## config.mk

```make
export PLATFORM = asap7
export DESIGN_NAME = iterative_magnitude_comparator
export DESIGN_NICKNAME = d
export VERILOG_FILES = /design/src/rtl/iterative_magnitude_comparator.sv
export SDC_FILE = /design/constraint.sdc
export NUM_CORES = 1
export LEC_CHECK = 0
export ABC_AREA = 1
export BUFFER_PORTS_ARGS = -buffer_cell BUFx3_ASAP7_75t_R
export CAP_MARGIN = 0
export CORE_MARGIN = 1
export CORE_UTILIZATION = 57
export CORNER = TC
export CTS_CLUSTER_SIZE = 30
export DETAILED_ROUTE_END_ITERATION = 6
export PLACE_DENSITY = 0.82
export SYNTH_ARGS = -nofsm -noshare
export SYNTH_HDL_FRONTEND = slang
export SYNTH_SLANG_ARGS = --single-unit
```

## constraint.sdc

```tcl
# times in ps, capacitances in fF
create_clock -name clk -period 335 [get_ports clk]
set_input_delay 50.25 -clock clk [delete_from_list [all_inputs] [get_ports clk]]
set_output_delay 50.25 -clock clk [all_outputs]
set_load 1 [all_outputs]
```

## src/rtl/iterative_magnitude_comparator.sv

```systemverilog
// ---------------------------------------------------------------------------
// iterative_magnitude_comparator
//
// Multi-cycle magnitude comparator. Two WIDTH-bit operands are compared DIGIT
// bits per cycle, most significant digit first. The scan stops at the first
// digit that differs. Unsigned or two's-complement ordering is chosen per
// transaction.
//
// Handshake semantics (both sides): a transfer happens on a rising clk edge
// where valid and ready are both 1. A producer holds valid and its payload
// steady until that edge. in_ready is high only in IDLE and never while rst is
// asserted. out_valid stays high, with the result held steady, until the
// consumer raises out_ready. No combinational path runs from in_valid to
// out_valid, and out_ready only steers the next state.
//
// Ports:
//   clk          rising-edge clock
//   rst          synchronous, active-high reset
//   in_valid     a, b and signed_mode are valid
//   in_ready     block can accept a new transaction (IDLE only)
//   a, b         operands
//   signed_mode  1 = two's-complement compare, 0 = unsigned
//   out_valid    result flags and digits_used are valid
//   out_ready    consumer accepts the result
//   a_gt_b       A > B
//   a_eq_b       A = B
//   a_lt_b       A < B
//   digits_used  digits examined before the decision (1..NDIG)
//   busy         high in COMPARE or DONE
//   state_dbg    current FSM state (IDLE=0, COMPARE=1, DONE=2) for checkers
// ---------------------------------------------------------------------------
module iterative_magnitude_comparator #(
  parameter  int WIDTH = 16,
  parameter  int DIGIT = 4,
  localparam int NDIG  = WIDTH / DIGIT,
  localparam int CW    = $clog2(NDIG + 1)
) (
  input  logic             clk,
  input  logic             rst,
  input  logic             in_valid,
  output logic             in_ready,
  input  logic [WIDTH-1:0] a,
  input  logic [WIDTH-1:0] b,
  input  logic             signed_mode,
  output logic             out_valid,
  input  logic             out_ready,
  output logic             a_gt_b,
  output logic             a_eq_b,
  output logic             a_lt_b,
  output logic [CW-1:0]    digits_used,
  output logic             busy,
  output logic [1:0]       state_dbg
);

  localparam int IW = (NDIG > 1) ? $clog2(NDIG) : 1;

  typedef enum logic [1:0] {
    IDLE    = 2'd0,
    COMPARE = 2'd1,
    DONE    = 2'd2
  } state_t;

  state_t           state;
  logic [IW-1:0]    idx;
  logic [WIDTH-1:0] a_r;
  logic [WIDTH-1:0] b_r;

  logic [WIDTH-1:0] sign_flip;
  logic [DIGIT-1:0] dig_a;
  logic [DIGIT-1:0] dig_b;
  logic [CW-1:0]    used_now;

  // Inverting the sign bit maps two's-complement onto offset binary, so a
  // plain unsigned digit compare orders signed operands correctly. The flip
  // is applied once at capture, so the scan itself is mode-agnostic.
  assign sign_flip = signed_mode ? (WIDTH'(1) << (WIDTH - 1)) : '0;

  assign dig_a    = a_r[idx*DIGIT +: DIGIT];
  assign dig_b    = b_r[idx*DIGIT +: DIGIT];
  // Digits examined so far, including the current one: NDIG - idx.
  assign used_now = CW'(NDIG) - CW'(idx);

  assign in_ready  = (state == IDLE) && !rst;
  assign state_dbg = state;

  always_ff @(posedge clk) begin
    if (rst) begin
      state       <= IDLE;
      idx         <= '0;
      a_r         <= '0;
      b_r         <= '0;
      out_valid   <= 1'b0;
      a_gt_b      <= 1'b0;
      a_eq_b      <= 1'b0;
      a_lt_b      <= 1'b0;
      digits_used <= '0;
      busy        <= 1'b0;
    end else begin
      case (state)
        IDLE: begin
          if (in_valid) begin
            a_r   <= a ^ sign_flip;
            b_r   <= b ^ sign_flip;
            idx   <= IW'(NDIG - 1);
            busy  <= 1'b1;
            state <= COMPARE;
          end
        end

        COMPARE: begin
          if (dig_a != dig_b) begin
            a_gt_b      <= (dig_a > dig_b);
            a_lt_b      <= (dig_a < dig_b);
            digits_used <= used_now;
            out_valid   <= 1'b1;
            state       <= DONE;
          end else if (idx == '0) begin
            a_eq_b      <= 1'b1;
            digits_used <= used_now;
            out_valid   <= 1'b1;
            state       <= DONE;
          end else begin
            idx <= idx - 1'b1;
          end
        end

        DONE: begin
          // digits_used deliberately keeps its last value after the handshake.
          if (out_ready) begin
            out_valid <= 1'b0;
            a_gt_b    <= 1'b0;
            a_eq_b    <= 1'b0;
            a_lt_b    <= 1'b0;
            busy      <= 1'b0;
            state     <= IDLE;
          end
        end

        default: begin
          out_valid <= 1'b0;
          a_gt_b    <= 1'b0;
          a_eq_b    <= 1'b0;
          a_lt_b    <= 1'b0;
          busy      <= 1'b0;
          state     <= IDLE;
        end
      endcase
    end
  end

endmodule

```

==> flow_metrics.py, run 1 <==
metrics = {
    "run_status": {
        "outcome": "finished clean",
    },
    "worst_setup_path": {
        "crit_arrival_ps": 364,
        "path_delay_family": "compound AO/OA/AOI/OAI gates",
        "path_cells": "BUFx10 > BUFx6f > NOR2x1 > OAI21x1 > NAND2x1 > XNOR2x2 > AND2x4 > AOI21x1 > OAI21x1 > AOI21x1",
        "worst_setup_path_start_kind": "flip-flop",
        "crit_path_start": "idx[0]",
        "cp_num_buf_inv": 2,
        "cp_data_required_time_ps": 377,
        "crit_type": "reg -> reg",
        "r2r-start": "idx[0]",
        "crit_fanout": 15,
        "end_kind": "flip-flop",
        "critPathMaxStageDelay_ps": 64,
        "slowest_stage": "DFFHQNx1",
    },
    "pwr": {
        "power.leakage_nw": 37.1,
        "p_total_uw": 559,
        "p_per_area_mw_per_mm2": 13000,
        "peakVddDrop_mv": 3.24,
    },
    "yosys": {
        "ys_seq_area_share_pct": 35.5,
        "ys_seq_elements": 44,
        "synthFlopType": "DFFHQNx1",
        "synth_nets": 308,
        "yosysTopAreaCell": "DFFHQNx1",
        "netlist_area_sq_um": 36.2,
        "ys_warn_count": 1,
        "yosys.area.top_type_share_pct": 35.5,
        "synth.distinct_cells": 25,
        "yosys-top-cells-area": "DFFHQNx1 (35%), NAND2x1 (12%), OA211x2 (9.7%)",
        "syn-instance-count": 271,
        "synth-async-reset-ratio_pct": 0,
        "syn_avg_cell_area_sq_um": 0.134,
    },
    "timing": {
        "fmax_mhz": 3110,
        "setup_ws_ps": 13.4,
        "slew_violations": 0,
        "slew_headroom_pct": 60.7,
        "rsz0062_at_grt": "false",
        "hold_viol": 0,
        "setup_viol": 0,
        "setup_tns_ps": 0,
        "clock_skew_ps": 6.91,
        "min_period_ps": 322,
        "period_share_pct": 96.0,
        "worst_slew_pin_slew_ps": 126,
    },
    "grt": {
        "gr-total-overflow": 0,
        "grt_pass1_wl_um": 990,
        "grt_pass1_vias": 2269,
        "track_usage_pct": 7.62,
        "grt_max_degree": 60,
    },
    "final_layout": {
        "final_cell_mix": "BUFx3 (61), NAND2x1 (51), DFFHQNx1 (44)",
        "layout.cells.most_common": "BUFx3",
        "final_cells": 385,
        "drive_gt1_share_pct": 39.1,
        "fin_nets": 363,
        "fillCellCount": 333,
        "areaGrowthSynthToFinish_pct": 18.6,
        "antennaDiodeCount": 0,
    },
    "detailed_routing": {
        "drt_wl_total_um": 592,
        "via_count": 2440,
        "drt-pass1-iter-count": 2,
        "wl_m3_um": 280,
        "wl_m4_um": 51,
        "wl_per_cell_um": 1.54,
        "drtAntennaViolNets": 0,
        "wl_m2_um": 238,
        "drc": 0,
        "via_per_inst": 6.34,
        "first_iter_violations": 67,
    },
    "floorplan": {
        "fp.dieArea_sq_um": 99.3,
        "die_y_um": 9.97,
        "rows": 29,
        "core_area_sq_um": 62.2,
        "start_util_pct": 58.2,
        "dieWidth_um": 9.97,
        "ios": 48,
    },
    "clock_network": {
        "htree_levels": 2,
        "worst_skew_pair.late_latency_ps": 58,
        "cts.sinks": 44,
        "clk_transition_reported_paths_ps": 45,
        "cts-root-buf": "BUFx2",
        "cts_hold_buf": 0,
        "numCtsBuffers": 5,
        "cts_max_path_buffers": 2,
        "cts_tree": "done",
    },
    "placement": {
        "pre_cts_ws_ps": 13.3,
        "port_buffers": 47,
        "globalplace.congestion": 0.560,
        "dp.cells": 366,
        "hpwl_um": 451,
    },
    "job": {
        "maxCapViolations": 0,
    },
    "worst_hold_path": {
        "min_path_type": "in -> reg",
        "min_from": "b[14]",
    },
}
Yosys cell counts (4+ instances only):
cell type and number:
AND3x1 5, AO21x1 4, AOI21x1 22, BUFx2 11, DFFHQNx1 44, INVx1 21, NAND2x1 51, NAND2x2 6
NOR2x1 20, OA211x2 30, OA21x2 5, OAI21x1 23
final cells by class:
| class | count | area, sq um | area share [%] |
|---|---|---|---|
| well taps | 58 | 1.69 | 3.94 |
| repair buffers | 65 | 5.98 | 13.9 |
| multi-input cells | 187 | 20.2 | 47.1 |
| clock buffers | 7 | 1.01 | 2.34 |
| clock inverters | 1 | 0.0729 | 0.170 |
| inverters | 23 | 1.14 | 2.65 |
| flip-flops and latches | 44 | 12.8 | 29.9 |
cells by family (layout without fill, tap and decap cells):
family	Yosys count	count (layout)	synth area share, %
simple gates	94	94	25.2
xor+xnor	9	9	4.11
buf+inv	40	96	8.70
compound gates	84	84	26.6
flops	44	44	35.5
timing repair:
item | CTS | global route
setup buffers | 0 | 11
endpoints found under the setup margin | 0 | 8
resized for setup | 0 | 1
through the flow:
stage               util [%]  area [sq um]  hold WS, ps
floorplan                  -          36.2         45.0
global placement        65.6          40.8         63.0
detailed placement      65.6          40.8         63.9
CTS                     67.3          41.8         5.73
global route            69.1          42.9        0.816
finish                  69.1          42.9         5.21
state kept, by name (all words and copies together), names as in the netlist:
| register | cells |
|---|---|
| a_lt_b | 1 |
| a_eq_b | 1 |
| a_r | 16 |
| b_r | 16 |
| a_gt_b | 1 |
| digits_used | 3 |
| out_valid | 1 |
| idx | 2 |
| busy | 1 |
| state_dbg | 2 |
worst paths after layout:
path / endpoint / slack, ps / cells after the start
worst max-delay path: a_eq_b / 13 / 10
worst min-delay path: b_r[14] / 5 / 2
worst max register to register: a_eq_b / 13 / 10
worst min register to register: a_gt_b / 62 / 3
per-layer routing:
metal,global-route usage (%),up-vias,part of all wire (%)
M7,0,-,0
M3,14.4,110,47
M6,0,0,0
M2,16.8,1293,40
M5,2.78,0,3.7
M1,-,1004,-
M4,3.25,33,8.6
power breakdown:
part / internal (mW) / leakage [nW] / total, mW / switching, mW
registers: 0.189 / 9.93 / 0.206 / 0.0167
logic: 0.109 / 25.7 / 0.241 / 0.131
clock network: 0.0585 / 1.44 / 0.112 / 0.0535
Note: power is estimated with default switching activity, not from simulation.
==> run 2, diff against run 1 <==
RECOVER_POWER = 50   (was default)
==> run 2 against run 1 <==
Net effect: critical path depth unchanged; largest cell class unchanged; sequential power about the same; die area stayed put; final cell count unchanged; maximum frequency increased by 0.12%; critical path type unchanged; non-clock buffer count stayed put; first-iteration DRC count fell by 4.5%; setup slack better by 0.38 ps; worst hold slack lost 0.056 ps; power is 0.19% lower.
==> flow_metrics.py, run 2 (synthesis results as in run 1) <==
metrics = {
    "clock_network": {
        "cts.sinks": 44,
        "cts_max_path_buffers": 2,
        "htree_levels": 2,
        "cts-root-buf": "BUFx2",
        "cts_tree": "done",
        "clk_transition_reported_paths_ps": 45,
        "worst_skew_pair.late_latency_ps": 58,
        "numCtsBuffers": 5,
    },
    "detailed_routing": {
        "drt_wl_total_um": 594,
        "top_layer": "M5",
        "wl_m4_um": 52,
        "wl_per_cell_um": 1.54,
        "wl_m3_um": 281,
        "drc": 0,
        "drtAntennaViolNets": 0,
        "drt-pass1-iter-count": 2,
        "via_count": 2440,
        "wl_m2_um": 236,
        "first_iter_violations": 64,
        "via_per_inst": 6.34,
    },
    "final_layout": {
        "antennaDiodeCount": 0,
        "areaGrowthSynthToFinish_pct": 18.0,
        "seq_area_sq_um": 12.8,
        "multiInputGateArea_sq_um": 20.2,
        "fin_nets": 363,
        "final_cell_mix": "NAND2x1 (51), BUFx3 (51), DFFHQNx1 (44)",
        "drive_gt1_share_pct": 38.8,
        "top_regs": "a_r (16), b_r (16), digits_used (3)",
        "fillCellCount": 340,
    },
    "worst_setup_path": {
        "path_cells": "BUFx10 > BUFx6f > NOR2x1 > OAI21x1 > NAND2x1 > XNOR2x2 > AND2x4 > AOI21x1 > OAI21x1 > AOI21x1",
        "critPathMaxStageDelay_ps": 64,
        "cp_num_buf_inv": 2,
        "crit_arrival_ps": 363,
        "worst_setup_path_start_kind": "flip-flop",
        "path_delay_family": "compound AO/OA/AOI/OAI gates",
        "crit_type": "reg -> reg",
        "slowest_stage": "DFFHQNx1",
        "crit_fanout": 15,
        "end_kind": "flip-flop",
        "cp_data_required_time_ps": 377,
    },
    "timing": {
        "hold_viol": 0,
        "slew_violations": 0,
        "setup_tns_ps": 0,
        "fmax_mhz": 3110,
        "setup_ws_ps": 13.8,
        "rsz0062_at_grt": "false",
        "min_period_ps": 321,
        "worst_slew_pin_slew_ps": 264,
        "period_share_pct": 95.9,
        "clock_skew_ps": 6.92,
        "slew_headroom_pct": 17.5,
        "setup_viol": 0,
    },
    "floorplan": {
        "dieWidth_um": 9.97,
        "ios": 48,
        "start_util_pct": 58.2,
        "rows": 29,
        "fp.dieArea_sq_um": 99.3,
        "die_y_um": 9.97,
        "core_area_sq_um": 62.2,
    },
    "pwr": {
        "power.leakage_nw": 36.3,
        "peakVddDrop_mv": 3.24,
        "p_total_uw": 557,
        "p_per_area_mw_per_mm2": 13100,
    },
    "run_status": {
        "outcome": "finished clean",
    },
    "worst_hold_path": {
        "min_path_type": "in -> reg",
    },
    "placement": {
        "globalplace.congestion": 0.560,
        "port_buffers": 47,
        "pre_cts_ws_ps": 13.3,
        "hpwl_um": 451,
    },
    "grt": {
        "grt_max_degree": 60,
        "grt_pass1_wl_um": 990,
        "grt_pass1_vias": 2269,
        "track_usage_pct": 7.62,
        "gr-total-overflow": 0,
    },
    "job": {
        "maxCapViolations": 0,
    },
}
==> run 2: changes by cell type in the layout (fill, tap and decap cells not counted) <==
cell and delta:
INVx2 -1, BUFx3 -10, BUFx2 +11, BUFx6f -1, INVx1 +1
==> run 2: through the flow <==
stage | instance area, sq um | std cells | hold slack (ps) | utilization (%)
floorplan | 36.2 | 271 | 45.0 | -
global placement | 40.8 | 366 | 63.0 | 65.6
detailed placement | 40.8 | 366 | 63.9 | 65.6
CTS | 41.8 | 374 | 5.73 | 67.3
global route | 42.7 | 385 | 0.816 | 68.7
finish | 42.7 | 385 | 5.15 | 68.7
==> run 2: path summary, 6_finish.rpt <==
check | cells after the start | start | end | slack (ps)
setup / recovery | 10 | idx[0] | a_eq_b | 14
hold / removal | 2 | b[14] | b_r[14] | 5
setup reg to reg | 10 | idx[0] | a_eq_b | 14
hold reg to reg | 3 | a_gt_b | a_gt_b | 62
==> run 2: repair_timing <==
action,CTS,global route
endpoints found under the setup margin,0,8
resized for setup,0,1
setup buffers,0,11
hold buffers,0,0
==> run 2: power breakdown <==
group | switching (mW) | internal, mW
clock network | 0.0533 | 0.0585
registers | 0.0165 | 0.189
logic | 0.131 | 0.109
total | 0.201 | 0.356
==> run 2: area by class of cell <==
cell class,instances,area share [%]
multi-input cells,187,47.3
flip-flops and latches,44,30.1
repair buffers,65,13.5
well taps,58,3.96
inverters,23,2.63
clock buffers,7,2.36
clock inverters,1,0.171
==> run 2: metal layers <==
layer / vias to the layer above / global-route usage [%]
M1: 1004 / -
M2: 1294 / 16.8
M3: 109 / 14.4
M4: 33 / 3.25
M5: 0 / 2.78
M6: 0 / 0
M7: - / 0
==> run 3, diff against run 2 <==
==> constraint.sdc (replaced) <==
# times in ps, capacitances in fF
create_clock -name clk -period 340 [get_ports clk]
set_input_delay 51 -clock clk [delete_from_list [all_inputs] [get_ports clk]]
set_output_delay 51 -clock clk [all_outputs]
set_load 0.5 [all_outputs]
==> run 3 against run 2 <==
Net effect: clock power is 37% lower; setup slack gained 2.7 ps; combinational power decreased by 7%; register-to-register slack better by 3 ps; routed wire length fell by 2.4%; final cell count shrank 2.6%; maximum frequency fell by 0.70%; design area shrank 3.3%; clock skew shrank 0.46 ps; global-route usage about the same; die area unchanged; non-clock buffer count shrank 10; highest routed layer unchanged.
==> flow_metrics.py, run 3 (synthesis results as in run 1) <==
metrics = {
    "detailed_routing": {
        "drt_wl_total_um": 580,
        "via_per_inst": 6.34,
        "via_count": 2379,
        "wl_per_cell_um": 1.55,
        "first_iter_violations": 44,
        "drtAntennaViolNets": 0,
        "drt-pass1-iter-count": 4,
        "drc": 0,
    },
    "grt": {
        "grt_pass1_wl_um": 984,
        "track_usage_pct": 7.61,
        "grt_pass1_vias": 2332,
        "grt_max_degree": 21,
        "gr-total-overflow": 0,
    },
    "clock_network": {
        "htree_levels": 2,
        "clk_transition_reported_paths_ps": 43,
        "worst_skew_pair.late_latency_ps": 58,
        "cts.sinks": 44,
        "numCtsBuffers": 5,
        "cts-root-buf": "BUFx2",
        "cts_max_path_buffers": 2,
        "cts_tree": "done",
        "cts_hold_buf": 0,
    },
    "timing": {
        "hold_viol": 0,
        "setup_viol": 0,
        "setup_tns_ps": 0,
        "clock_skew_ps": 6.47,
        "slew_headroom_pct": 46.2,
        "period_share_pct": 95.1,
        "slew_violations": 0,
        "worst_slew_pin_slew_ps": 172,
        "fmax_mhz": 3090,
        "min_period_ps": 323,
        "rsz0062_at_grt": "false",
    },
    "worst_setup_path": {
        "critPathMaxStageDelay_ps": 65,
        "slowest_stage": "DFFHQNx1",
        "cp_num_buf_inv": 2,
        "path_delay_family": "compound AO/OA/AOI/OAI gates",
        "crit_type": "reg -> reg",
        "end_kind": "flip-flop",
        "worst_setup_path_start_kind": "flip-flop",
        "crit_arrival_ps": 365,
        "crit_fanout": 18,
        "cp_data_required_time_ps": 381,
        "path_cells": "BUFx10 > INVx8 > NOR2x1 > OAI21x1 > NAND2x1 > XNOR2x2 > AND2x4 > AOI21x1 > OAI21x1 > AOI21x1",
        "ff2ff_setup_slack_ps": 17,
    },
    "final_layout": {
        "layout.cells.most_common": "NAND2x1",
        "stdcell_area_sq_um": 41.3,
        "fin_nets": 353,
        "antennaDiodeCount": 0,
        "top_regs": "a_r (16), b_r (16), digits_used (3)",
        "drive_gt1_share_pct": 36.6,
        "final_cell_mix": "NAND2x1 (51), DFFHQNx1 (44), BUFx3 (40)",
        "areaGrowthSynthToFinish_pct": 14.1,
    },
    "worst_hold_path": {
        "min_path_type": "in -> reg",
    },
    "pwr": {
        "p_per_area_mw_per_mm2": 12100,
        "peakVddDrop_mv": 2.79,
        "power.leakage_nw": 34.0,
    },
    "placement": {
        "hpwl_um": 458,
        "dpl-instance-area_sq_um": 40.9,
        "port_buffers": 47,
        "globalplace.congestion": 0.556,
    },
    "run_status": {
        "outcome": "finished clean",
    },
    "floorplan": {
        "fp.dieArea_sq_um": 99.3,
        "ios": 48,
        "dieWidth_um": 9.97,
        "rows": 29,
        "die_y_um": 9.97,
        "core_area_sq_um": 62.2,
        "start_util_pct": 58.2,
    },
    "job": {
        "maxCapViolations": 0,
    },
}
-- run 3: cell types whose count changed in the layout (fill, tap and decap cells not counted), sizes merged --
| cell | change |
|---|---|
| BUF | -12 |
| INV | +2 |
-- run 3: power by group --
group          total [mW]  internal [mW]  switching (mW)
Sequential          0.203          0.186          0.0164
Combinational       0.224         0.0978           0.127
Clock              0.0708         0.0188          0.0520
-- run 3: per-stage QoR --
stage	power (mW)	setup WS [ps]	std cells	util, %	hold slack [ps]
after floorplan	0.411	42.4	271	-	45.7
after global placement	0.433	23.7	367	65.7	63.0
after detailed placement	0.436	21.1	367	65.7	63.4
after CTS	0.500	15.3	375	66.7	6.48
after global routing	0.515	3.77	375	66.4	3.25
final	0.498	16.5	375	66.4	6.78
-- run 3: final timing paths --
kind	from	endpoint	cells past startpoint
setup / recovery	idx[0]	a_eq_b	10
hold / removal	b[14]	b_r[14]	2
setup reg to reg	idx[0]	a_eq_b	10
hold reg to reg	a_gt_b	a_gt_b	3
-- run 3: metal layers --
metal	wire length [um]	GRT usage (%)
M2	238	17.1
M3	265	14.3
M4	47	2.75
M5	29	3.08
M6	0	0
M7	0	0
-- run 3: cell type report --
type / instances / area, sq um
fillers: 355 / 20.9
repair buffers: 55 / 4.87
clock inverters: 3 / 0.219
well taps: 58 / 1.69
inverters: 23 / 1.11
multi-input cells: 187 / 20.2
flip-flops and latches: 44 / 12.8
clock buffers: 5 / 0.365
-- run 3: worst register-to-register path, delay by kind of cell (launching register included) --
kind,cells,stage delay [ps]
buffers and inverters,2,56
DFF,1,65
and+or+nand+nor,3,59
xor gates and xnor gates,1,44
AOI/OAI and AO/OA,4,84
-- run 3: what timing repair did --
item	CTS	global route
gates resized for setup	0	1
setup buffers	0	0
endpoints found under the setup margin	0	1
